**src/rtl/shift_register_sequencer.sv**
```systemverilog
// Command sequencer for a 4-bit universal shift register.
// Drives mode, serial and parallel pins for load/shift/rotate commands.
module shift_register_sequencer #(
  parameter int WIDTH = 4,
  parameter int CNT_W = 3
) (
  input  logic             clk,
  input  logic             clear,
  input  logic             cmd_valid,
  output logic             cmd_ready,
  input  logic [1:0]       cmd_op,
  input  logic [CNT_W-1:0] cmd_count,
  input  logic [WIDTH-1:0] cmd_data,
  input  logic             cmd_fill,
  input  logic [WIDTH-1:0] reg_q,
  output logic             S1,
  output logic             S0,
  output logic             shift_right,
  output logic             shift_left,
  output logic [WIDTH-1:0] Parallel_In,
  output logic             busy,
  output logic             done
);

  typedef enum logic [1:0] {
    IDLE = 2'd0,
    RUN  = 2'd1,
    DONE = 2'd2
  } state_t;

  localparam logic [1:0] OP_LD  = 2'b00;
  localparam logic [1:0] OP_SHR = 2'b01;
  localparam logic [1:0] OP_SHL = 2'b10;
  localparam logic [1:0] OP_ROR = 2'b11;

  state_t           state_q, state_d;
  logic [1:0]       op_q, op_d;
  logic [CNT_W-1:0] cnt_q, cnt_d;
  logic             fill_q, fill_d;
  logic [WIDTH-1:0] data_q, data_d;
  logic [1:0]       s_q, s_d;
  logic             sr_q, sr_d;
  logic             sl_q, sl_d;
  logic             busy_q, busy_d;
  logic             done_q, done_d;
  logic             accept;
  logic             unused_reg;

  assign unused_reg = ^reg_q[WIDTH-1:1];

  assign cmd_ready   = (state_q != RUN);
  assign accept      = cmd_valid && cmd_ready;
  assign S1          = s_q[1];
  assign S0          = s_q[0];
  assign shift_left  = sl_q;
  assign Parallel_In = data_q;
  assign busy        = busy_q;
  assign done        = done_q;

  // Rotate feeds the LSB straight back so it wraps on every step edge
  assign shift_right = (state_q == RUN && op_q == OP_ROR)
                     ? reg_q[0] : sr_q;

  // Next-state, latched command and registered pin values
  always_comb begin
    state_d = state_q;
    op_d    = op_q;
    cnt_d   = cnt_q;
    fill_d  = fill_q;
    data_d  = data_q;
    s_d     = 2'b00;
    sr_d    = 1'b0;
    sl_d    = 1'b0;
    busy_d  = 1'b0;
    done_d  = 1'b0;
    unique case (state_q)
      RUN: begin
        if (cnt_q == CNT_W'(1)) begin
          state_d = DONE;
          done_d  = 1'b1;
        end else begin
          cnt_d  = cnt_q - CNT_W'(1);
          s_d    = s_q;
          sr_d   = (op_q == OP_SHR) ? fill_q : 1'b0;
          sl_d   = (op_q == OP_SHL) ? fill_q : 1'b0;
          busy_d = 1'b1;
        end
      end
      IDLE, DONE: begin
        state_d = IDLE;
        if (accept) begin
          op_d   = cmd_op;
          cnt_d  = cmd_count;
          fill_d = cmd_fill;
          data_d = cmd_data;
          if (cmd_op != OP_LD && cmd_count == '0) begin
            state_d = DONE;
            done_d  = 1'b1;
          end else begin
            state_d = RUN;
            busy_d  = 1'b1;
            unique case (cmd_op)
              OP_LD: begin
                s_d   = 2'b11;
                cnt_d = CNT_W'(1);
              end
              OP_SHR: begin
                s_d  = 2'b01;
                sr_d = cmd_fill;
              end
              OP_SHL: begin
                s_d  = 2'b10;
                sl_d = cmd_fill;
              end
              OP_ROR: s_d = 2'b01;
              default: s_d = 2'b00;
            endcase
          end
        end
      end
      default: state_d = IDLE;
    endcase
  end

  // State and output registers; clear aborts any command at once
  always_ff @(posedge clk or negedge clear) begin
    if (!clear) begin
      state_q <= IDLE;
      op_q    <= '0;
      cnt_q   <= '0;
      fill_q  <= 1'b0;
      data_q  <= '0;
      s_q     <= 2'b00;
      sr_q    <= 1'b0;
      sl_q    <= 1'b0;
      busy_q  <= 1'b0;
      done_q  <= 1'b0;
    end else begin
      state_q <= state_d;
      op_q    <= op_d;
      cnt_q   <= cnt_d;
      fill_q  <= fill_d;
      data_q  <= data_d;
      s_q     <= s_d;
      sr_q    <= sr_d;
      sl_q    <= sl_d;
      busy_q  <= busy_d;
      done_q  <= done_d;
    end
  end

endmodule

```
**config.mk**
```make
export PLATFORM = asap7
export DESIGN_NAME = shift_register_sequencer
export DESIGN_NICKNAME = d
export VERILOG_FILES = /design/src/rtl/shift_register_sequencer.sv
export SDC_FILE = /design/constraint.sdc
export NUM_CORES = 1
export LEC_CHECK = 0
export ABC_AREA = 1
export BUFFER_PORTS_ARGS = -buffer_cell BUFx2_ASAP7_75t_R
export CORE_AREA = 1.5 1.5 7.1 7.3
export CORNER = TC
export DETAILED_ROUTE_END_ITERATION = 8
export DIE_AREA = 0 0 8.6 8.8
export GPL_ROUTABILITY_DRIVEN = 0
export PLACE_DENSITY_LB_ADDON = 0.3
export SYNTH_ARGS = -nofsm -noshare
export SYNTH_HDL_FRONTEND = slang
export SYNTH_SLANG_ARGS = --single-unit
```
**constraint.sdc**
```tcl
# times in ps, capacitances in fF
create_clock -name clk -period 350 [get_ports clk]
set_clock_uncertainty 10 [all_clocks]
set_input_delay 17.5 -clock clk [delete_from_list [all_inputs] [get_ports clk]]
set_output_delay 17.5 -clock clk [all_outputs]
set_load 3 [all_outputs]
```
==> flow_metrics.py, run 1 <==
metrics = {
    "logic_synthesis": {
        "yosysWarnings": 1,
        "synth_seq_cells": 18,
        "ys_top_cells_by_count": "18 x DFFASRHQNx1, 18 x INVx1, 11 x OAI21x1",
        "syn_area_per_cell_sq_um": 0.140,
        "synthCells": 108,
        "yosys.area.top_type": "DFFASRHQNx1",
        "async_reset_ff_share_pct": 100,
        "ys_types": 21,
        "synth_flop_cell": "DFFASRHQNx1",
        "synthesis.area_sq_um": 15.1,
        "ys_seq_area_share_pct": 45.3,
        "yosys.area.top_type_share_pct": 45.3,
        "synth_area_leaders": "DFFASRHQNx1 45%, OAI21x1 8.5%, AND3x1 5.8%, AO21x1 5.8%, NOR2x2 5.8%",
    },
    "routing": {
        "vias": 1025,
        "viasPerCell": 4.98,
        "drtIter0Drc": 15,
        "drt-total-wl_um": 265,
        "wl_per_cell_um": 1.29,
        "wl_m3_um": 122,
        "dr.pass1.iters": 2,
        "drtAntennaViolNets": 0,
        "m4_wirelength_um": 30,
        "wl_m2_um": 98,
        "remaining_drc_errors": 0,
        "top_layer": "M5",
    },
    "timing": {
        "slew_violations": 0,
        "hold_viol_final": 0,
        "setup_viol": 0,
        "slew_headroom_pct": 74.0,
        "tightest_slew_ps": 83.1,
        "max_clock_freq_mhz": 3520,
        "rsz0062_at_grt": "no",
        "fin_crit_sh_pct": 81.2,
        "fin_crit_ps": 284,
        "setup_tns_ps": 0,
    },
    "pwr": {
        "p_int_uw": 187,
        "power_frac_clock_pct": 11.2,
        "vdd.ir_drop.worst_uv": 7730,
        "fin_total_pwr_uw": 336,
        "power.density_nw_per_um2": 16900,
        "leakage_uw": 0.0124,
        "switching_share_pct": 44.5,
        "p_seq_share_pct": 34.3,
        "p_switching_uw": 150,
        "p_comb_share_pct": 54.5,
    },
    "setup_path": {
        "path_buf_inv": 2,
        "slowest_delay_ps": 60,
        "slowest_stage": "DFFASRHQNx1",
        "cp-start-kind": "flip-flop",
        "cp.required_ps": 323,
        "endpoint_kind": "output port",
        "cpLargestDelayFamily": "simple AND/OR/NAND/NOR gates",
        "r2r_setup_slack_ps": 121,
        "critPathKind": "reg2out",
        "crit_arrival_ps": 257,
        "crit_chain": "BUFx3, NOR2x2, AND3x1, NAND2x1, OAI21x1, BUFx2",
        "cp_max_fo": 13,
    },
    "clocking": {
        "cts_made_buffers": 3,
        "htree_levels": 1,
        "clock-sinks": 18,
        "post_cts_resized": 0,
        "clkTransAtPathRegs_ps": 32,
        "root_buffer": "BUFx2",
        "cts_tree": "done",
        "post_cts.repair.setup_buffers": 0,
        "cts.path.max_buffers": 2,
        "holdBufCountCts": 14,
        "clock_latency_ps": 45,
    },
    "floorplan": {
        "die_w_um": 8.60,
        "die_h_um": 8.80,
        "die_area_sq_um": 75.7,
        "ios": 28,
        "rows": 21,
        "start_util_pct": 47.8,
        "core_sq_um": 31.5,
    },
    "layout": {
        "areaGrowthSynthToFinish_pct": 32.0,
        "fillerInstances": 184,
        "layout.nets": 182,
        "n_antenna_cell": 0,
        "layout-drive-gt1-share_pct": 34.8,
    },
    "global_routing": {
        "grt_use_total_pct": 4.56,
        "grt-ovfl-total": 0,
        "grt_max_degree": 19,
        "grt_pass1_wl_um": 459,
        "grt_pass1_vias": 1063,
    },
    "place": {
        "io_buffers": 24,
        "dp_hpwl_um": 201,
    },
    "outcome": {
        "status": "finished, final reports clean",
    },
    "flow_run": {
        "maxCapViolations": 0,
    },
    "min_path": {
        "hold_class": "in2reg",
    },
}
## registers in the layout, indices dropped and copies added (netlist names)
| register | flops |
|---|---|
| done | 1 |
| busy | 1 |
| cnt_q | 3 |
| op_q | 2 |
| state_q | 2 |
| s_q | 2 |
| fill_q | 1 |
| sr_q | 1 |
| shift_left | 1 |
| Parallel_In | 4 |
## tightest hold or removal path: stages
cell and delay, ps:
BUFx2 23, AND3x1 19, AO21x1 17
## cell type report
| cell class | instances | area (sq um) | share of cell area (%) |
|---|---|---|---|
| multi-input combinational | 64 | 6.82 | 34.3 |
| sequential | 18 | 6.82 | 34.3 |
| tap | 42 | 1.22 | 6.15 |
| inverter | 21 | 0.991 | 4.98 |
| tie | 18 | 0.787 | 3.96 |
| clock buffer | 4 | 0.394 | 1.98 |
| timing repair buffer | 39 | 2.86 | 14.4 |
## power by group through the flow
stage	combinational [uW]	clock, uW	sequential, uW
final	183	37.7	115
after CTS	185	38.2	116
after global routing	193	39.5	117
after detailed placement	181	0	118
after floorplan	152	0	114
after global placement	180	0	117
## stage by stage
stage	cells	utilization [%]	setup WS (ps)	area [sq um]	hold slack, ps
4_1_cts	206	63.1	64.7	19.9	0.433
6_report	206	63.1	65.6	19.9	1.34
3_5_place_dp	188	58.6	119	18.5	21.0
2_1_floorplan	125	-	136	15.8	-13.7
3_3_place_gp	188	58.6	122	18.5	20.8
5_1_grt	206	63.1	54.2	19.9	1.20
## cell families (layout without fill, tap and decap cells)
kind of cell	after synthesis	in the layout	share of synthesized area (%)
buffers and inverters	25	64	9.19
flip-flops	18	18	45.3
AO/OA/AOI/OAI	25	25	17.8
AND/OR/NAND/NOR	38	38	26.4
other	1	18	0.290
XOR/XNOR	1	1	1.06
## worst paths after layout
kind / from / end / depth (start not counted)
worst max-delay path: state_q[0]$_DFFE_PN0P_ / shift_right / 6
worst min-delay path: cmd_valid / Parallel_In[1]$_DFFE_PN0P_ / 3
worst max register to register: cnt_q[1]$_DFFE_PN0P_ / cnt_q[2]$_DFFE_PN0P_ / 5
worst min register to register: Parallel_In[3]$_DFFE_PN0P_ / Parallel_In[3]$_DFFE_PN0P_ / 2
max in group asynchronous: clear / cnt_q[0]$_DFFE_PN0P_ / 4
min in group asynchronous: clear / s_q[0]$_DFFE_PN0P_ / 4
## metal layers
layer  GRT usage (%)  vias to the layer above
M7                 0                        -
M6                 0                        0
M5              1.92                        0
M4              2.33                       12
M3              8.53                       53
M2              9.61                      529
M1                 -                      431
## placed cells by master, fill, tap and decap left out, drive strengths merged
| cell | count |
|---|---|
| BUF | 43 |
| INV | 21 |
| DFFASRHQN | 18 |
| TIEHI | 18 |
| NAND2 | 12 |
| OAI21 | 11 |
| NOR2 | 11 |
| AND3 | 10 |
| AO21 | 10 |
| OR3 | 3 |
| AOI21 | 3 |
| AND2 | 1 |
| XNOR2 | 1 |
| AOI211 | 1 |
| NAND3 | 1 |
Power figures use the tool's default switching activity.
==> run 2: changes to the inputs <==
--- a/config.mk
+++ b/config.mk
@@ -7,10 +7,10 @@
 export LEC_CHECK = 0
 export ABC_AREA = 1
 export BUFFER_PORTS_ARGS = -buffer_cell BUFx2_ASAP7_75t_R
-export CORE_AREA = 1.5 1.5 7.1 7.3
+export CORE_AREA = 1.5 1.5 7.3 7.5
 export CORNER = TC
 export DETAILED_ROUTE_END_ITERATION = 8
-export DIE_AREA = 0 0 8.6 8.8
+export DIE_AREA = 0 0 8.8 9
 export GPL_ROUTABILITY_DRIVEN = 0
 export PLACE_DENSITY_LB_ADDON = 0.3
 export SYNTH_ARGS = -nofsm -noshare
==> constraint.sdc (replaced) <==
# times in ps, capacitances in fF
create_clock -name clk -period 230 [get_ports clk]
set_clock_uncertainty 10 [all_clocks]
set_input_delay 11.5 -clock clk [delete_from_list [all_inputs] [get_ports clk]]
set_output_delay 11.5 -clock clk [all_outputs]
set_load 3 [all_outputs]
==> run 2 against run 1 <==
The flow now finishes with violations (negative setup slack); combinational power grew 76%; highest routed layer unchanged; count of clock-buffer cells in the layout is the same; critical path depth is the same; register-to-register slack lost 120 ps; clock power grew 53%; non-clock buffer count grew 14; cell area grew 6.7%; total power grew 63%.
==> flow_metrics.py, run 2 (synthesized netlist as in run 1, its figures left out) <==
metrics = {
    "routing": {
        "drtAntennaViolNets": 0,
        "drt-total-wl_um": 289,
        "vias": 1134,
        "remaining_drc_errors": 0,
        "dr.pass1.iters": 4,
        "wl_per_cell_um": 1.31,
        "viasPerCell": 5.15,
        "drtIter0Drc": 49,
    },
    "pwr": {
        "power_frac_clock_pct": 10.5,
        "p_comb_share_pct": 58.9,
        "leakage_uw": 0.0142,
        "p_seq_share_pct": 30.6,
        "vdd.ir_drop.worst_uv": 14100,
        "p_int_uw": 310,
        "p_switching_uw": 238,
        "power.density_nw_per_um2": 25800,
        "switching_share_pct": 43.4,
    },
    "floorplan": {
        "core_sq_um": 32.8,
        "start_util_pct": 46.0,
        "die_w_um": 8.80,
        "rows": 21,
        "die_area_sq_um": 79.2,
        "die_h_um": 9,
        "ios": 28,
    },
    "layout": {
        "stdcell_area_sq_um": 21.2,
        "layout.nets": 196,
        "n_antenna_cell": 0,
        "mostFrequentLayoutCells": "49 x BUFx2, 18 x DFFASRHQNx1, 18 x TIEHIx1, 18 x INVx1, 11 x OAI21x1",
        "areaGrowthSynthToFinish_pct": 40.9,
        "final_common_cell": "BUFx2",
        "largest_register_ffs": 4,
        "layout-drive-gt1-share_pct": 41.0,
    },
    "timing": {
        "fin_crit_sh_pct": 102,
        "hold_viol_final": 0,
        "slew_violations": 0,
        "setup_slack_ps": -3.99,
        "fin_hold_ws_ps": 2.42,
        "setup_tns_ps": -3.99,
        "fin_crit_ps": 234,
        "slew_headroom_pct": 75.1,
        "max_clock_freq_mhz": 4270,
        "setup_viol": 1,
        "tightest_slew_ps": 79.5,
        "rsz0062_at_grt": "yes",
    },
    "global_routing": {
        "grt_pass1_vias": 1169,
        "grt_pass1_wl_um": 498,
        "grt-ovfl-total": 0,
        "use_m4_pct": 2.32,
        "grt_max_degree": 19,
        "grt_use_total_pct": 4.86,
        "grtUsagem2_pct": 9.21,
        "use_m3_pct": 10.3,
        "busiest_layer": "M3",
    },
    "setup_path": {
        "critPathKind": "reg2out",
        "cp-start-kind": "flip-flop",
        "slowest_stage": "DFFASRHQNx1",
        "cp.required_ps": 209,
        "endpoint_kind": "output port",
        "crit_chain": "INVx2, NOR2x2, AND3x4, NAND2x2, OAI21x1, BUFx3",
        "cp_max_fo": 2,
        "slowest_delay_ps": 66,
        "crit_arrival_ps": 212,
    },
    "place": {
        "postPlaceCellArea_sq_um": 18.7,
        "io_buffers": 24,
        "dp_hpwl_um": 210,
    },
    "clocking": {
        "cts.path.max_buffers": 2,
        "root_buffer": "BUFx2",
        "clock_latency_ps": 46,
        "cts_tree": "done",
        "clkTransAtPathRegs_ps": 32,
        "htree_levels": 1,
        "cts_made_buffers": 3,
        "clock-sinks": 18,
    },
    "min_path": {
        "hold_class": "in2reg",
    },
    "flow_run": {
        "maxCapViolations": 0,
    },
    "outcome": {
        "violations": "negative setup slack",
        "status": "complete, but fails checks",
    },
}
-- run 2: changes by cell type in the layout (fill, tap and decap cells not counted) --
cell     before  now
AND3x1       10    9
AND3x4        0    1
BUFx2        41   49
BUFx3         1    6
BUFx6f        0    1
NAND2x1       9    8
NAND2x2       3    4
-- run 2: worst paths after layout --
check | start | endpoint | slack [ps] | cells after the start
hold / removal | cmd_op[1] | sr_q$_DFF_PN0_ | 2 | 4
hold reg to reg | Parallel_In[1]$_DFFE_PN0P_ | Parallel_In[1]$_DFFE_PN0P_ | 59 | 2
max in group asynchronous | clear | sr_q$_DFF_PN0_ | 181 | 4
min in group asynchronous | clear | cnt_q[1]$_DFFE_PN0P_ | 5 | 4
setup reg to reg | state_q[0]$_DFFE_PN0P_ | Parallel_In[3]$_DFFE_PN0P_ | 5 | 4
setup / recovery | state_q[1]$_DFFE_PN0P_ | shift_right | -4 | 6
-- run 2: per-stage QoR --
step	std cells	power, uW	setup slack, ps	utilization (%)
floorplan	125	404	16.2	-
global placement	191	463	12.2	57.2
detailed placement	191	467	10.7	57.2
CTS	219	541	-5.24	64.4
global route	220	570	-13.5	64.8
finish	220	548	-3.99	64.8
-- run 2: cell type report --
cell class,instances,area (sq um)
clock buffers,4,0.394
fillers,197,11.5
inverters,21,0.991
multi-input cells,64,7.00
flip-flops and latches,18,6.82
well taps,42,1.22
tie cells,18,0.787
repair buffers,53,4.02
-- run 2: power by group through the flow --
stage | clock (uW) | sequential, uW | combinational (uW)
3_5_place_dp | 0 | 171 | 296
2_1_floorplan | 0 | 173 | 231
4_1_cts | 58.3 | 168 | 315
6_report | 57.7 | 167 | 322
5_1_grt | 61.2 | 169 | 340
3_3_place_gp | 0 | 170 | 293
-- run 2: layer usage --
| metal | wire, um | share of wire (%) | vias to the layer above |
|---|---|---|---|
| M1 | - | - | 459 |
| M2 | 101 | 35 | 599 |
| M3 | 147 | 51 | 63 |
| M4 | 28 | 9.7 | 13 |
| M5 | 12 | 4.2 | 0 |
| M6 | 0 | 0 | 0 |
| M7 | 0 | 0 | - |
-- run 2: repair_timing --
action	4_1_cts	5_1_grt
hold buffers	23	0
setup buffers	1	1
endpoints found under the setup margin	1	5
endpoints found under the hold margin	34	0
resized for setup	4	0
pin swaps	1	0
-- run 2: worst max-delay path: cells and delay by family, from the launching register on --
kind	cells	cell delay (ps)
AO/OA/AOI/OAI	1	11
buffers and inverters	2	35
flip-flops	1	66
AND/OR/NAND/NOR	3	53
==> run 3: changes to the inputs <==
==> constraint.sdc (replaced) <==
# times in ps, capacitances in fF
create_clock -name clk -period 230 [get_ports clk]
set_clock_uncertainty 10 [all_clocks]
set_input_delay 23 -clock clk [delete_from_list [all_inputs] [get_ports clk]]
set_output_delay 23 -clock clk [all_outputs]
set_load 3 [all_outputs]
==> run 3 against run 2 <==
The flow still finishes with violations (negative setup slack); combinational power shrank 3%; count of clock-buffer cells in the layout shrank 1; critical path depth is the same; register-to-register slack gained 2 ps; cell area shrank 5.9%; total power shrank 5.0%; highest routed layer unchanged.
==> flow_metrics.py, run 3 (synthesized netlist as in run 1, its figures left out) <==
metrics = {
    "outcome": {
        "status": "complete, but fails checks",
        "violations": "negative setup slack",
    },
    "floorplan": {
        "die_w_um": 8.80,
        "core_sq_um": 32.8,
        "ios": 28,
        "rows": 21,
        "die_area_sq_um": 79.2,
        "die_h_um": 9,
        "start_util_pct": 46.0,
    },
    "setup_path": {
        "crit_arrival_ps": 210,
        "cp_max_fo": 2,
        "cp-start-kind": "flip-flop",
        "endpoint_kind": "output port",
        "crit_chain": "INVx2, NOR2x2, AND3x4, NAND2x2, OAI21x1, BUFx3",
        "critPathKind": "reg2out",
        "reg2reg_from": "state_q[0]$_DFFE_PN0P_",
        "slowest_delay_ps": 65,
        "slowest_stage": "DFFASRHQNx1",
        "cp.required_ps": 197,
        "crit_start": "state_q[1]$_DFFE_PN0P_",
    },
    "layout": {
        "mostFrequentLayoutCells": "35 x BUFx2, 18 x DFFASRHQNx1, 18 x TIEHIx1, 18 x INVx1, 11 x OAI21x1",
        "largest_register_ffs": 4,
        "stdcell_count": 205,
        "layout-drive-gt1-share_pct": 35.6,
        "final_common_cell": "BUFx2",
        "n_antenna_cell": 0,
        "layout.nets": 182,
        "areaGrowthSynthToFinish_pct": 32.6,
        "fillerInstances": 188,
    },
    "pwr": {
        "power.density_nw_per_um2": 26000,
        "vdd.ir_drop.worst_uv": 10400,
        "fin_total_pwr_uw": 520,
        "leakage_uw": 0.0127,
    },
    "routing": {
        "drtIter0Drc": 36,
        "drtAntennaViolNets": 0,
        "wl_m2_um": 85,
        "vias": 1037,
        "dr.pass1.iters": 3,
        "remaining_drc_errors": 0,
        "drt-total-wl_um": 271,
        "viasPerCell": 5.06,
        "wl_m3_um": 137,
        "wl_per_cell_um": 1.32,
        "m4_wirelength_um": 33,
    },
    "place": {
        "dp_hpwl_um": 214,
        "io_buffers": 24,
        "dp.cells": 192,
    },
    "global_routing": {
        "grt_pass1_vias": 1101,
        "use_m3_pct": 9.55,
        "grt-ovfl-total": 0,
        "busiest_layer": "M3",
        "grtUsagem2_pct": 8.49,
        "grt_max_degree": 19,
        "use_m4_pct": 2.48,
        "grt_pass1_wl_um": 467,
        "grt_use_total_pct": 4.62,
    },
    "timing": {
        "fin_hold_ws_ps": 0.0965,
        "hold_viol_final": 0,
        "fin_crit_ps": 243,
        "max_clock_freq_mhz": 4120,
        "setup_slack_ps": -12.6,
        "fin_crit_sh_pct": 105,
        "setup_viol": 1,
        "rsz0062_at_grt": "yes",
        "tightest_slew_ps": 76.9,
        "slew_violations": 0,
        "setup_tns_ps": -12.6,
        "slew_headroom_pct": 76.0,
    },
    "clocking": {
        "clock_latency_ps": 45,
        "cts_made_buffers": 3,
        "htree_levels": 1,
        "root_buffer": "BUFx2",
        "cts.path.max_buffers": 2,
        "cts_tree": "done",
        "clkTransAtPathRegs_ps": 30,
        "clock-sinks": 18,
    },
    "min_path": {
        "hold_class": "in2async",
    },
    "flow_run": {
        "maxCapViolations": 0,
    },
}
-- run 3: final cells by class --
class                           instances  area, sq um  area share, %
Tie cell                               18        0.787           3.94
Clock buffer                            3        0.219           1.09
Inverter                               21        0.991           4.96
Multi-Input combinational cell         64         7.00           35.0
Tap cell                               42         1.22           6.13
Sequential cell                        18         6.82           34.1
Timing Repair Buffer                   39         2.95           14.7
-- run 3: stage by stage --
step                      setup WS (ps)  utilization [%]  area (sq um)
after floorplan                    16.2                -          15.8
after detailed placement           9.06             57.5          18.8
after global placement             12.9             57.5          18.8
after CTS                         -13.4             61.0          20.0
after global routing              -20.8             61.0          20.0
final                             -12.6             61.0          20.0
-- run 3: repair_timing --
action,CTS,global route
gates resized for setup,4,0
hold endpoints to repair,25,0
setup endpoints to repair,1,2
hold buffers,9,0
cloned,0,0
pin swaps,1,0
setup buffers,1,0
-- run 3: critical path: cells and delay by family (launching register included) --
kind | cells | cell delay [ps]
DFF | 1 | 65
and+or+nand+nor | 3 | 52
buffers and inverters | 2 | 35
AOI/OAI and AO/OA | 1 | 11
-- run 3: final timing paths --
path	to	slack, ps	depth (start not counted)
worst max register to register	Parallel_In[1]$_DFFE_PN0P_	7	4
worst min-delay path	cnt_q[2]$_DFFE_PN0P_	0.1	3
worst min register to register	Parallel_In[1]$_DFFE_PN0P_	59	2
worst max-delay path	shift_right	-13	6
max in group asynchronous	cnt_q[0]$_DFFE_PN0P_	185	3
min in group clk	s_q[1]$_DFFE_PN0P_	1	3
-- run 3: report_power, final --
group / total [uW] / internal (uW) / switching [uW]
clock: 41.2 / 13.7 / 27.6
sequential: 167 / 146 / 21.3
combinational: 312 / 127 / 184
-- run 3: metal layers --
metal | vias to the layer above | part of all wire, %
M7 | - | 0
M3 | 56 | 51
M2 | 536 | 31
M1 | 430 | -
M6 | 0 | 0
M4 | 15 | 12
M5 | 0 | 5.2
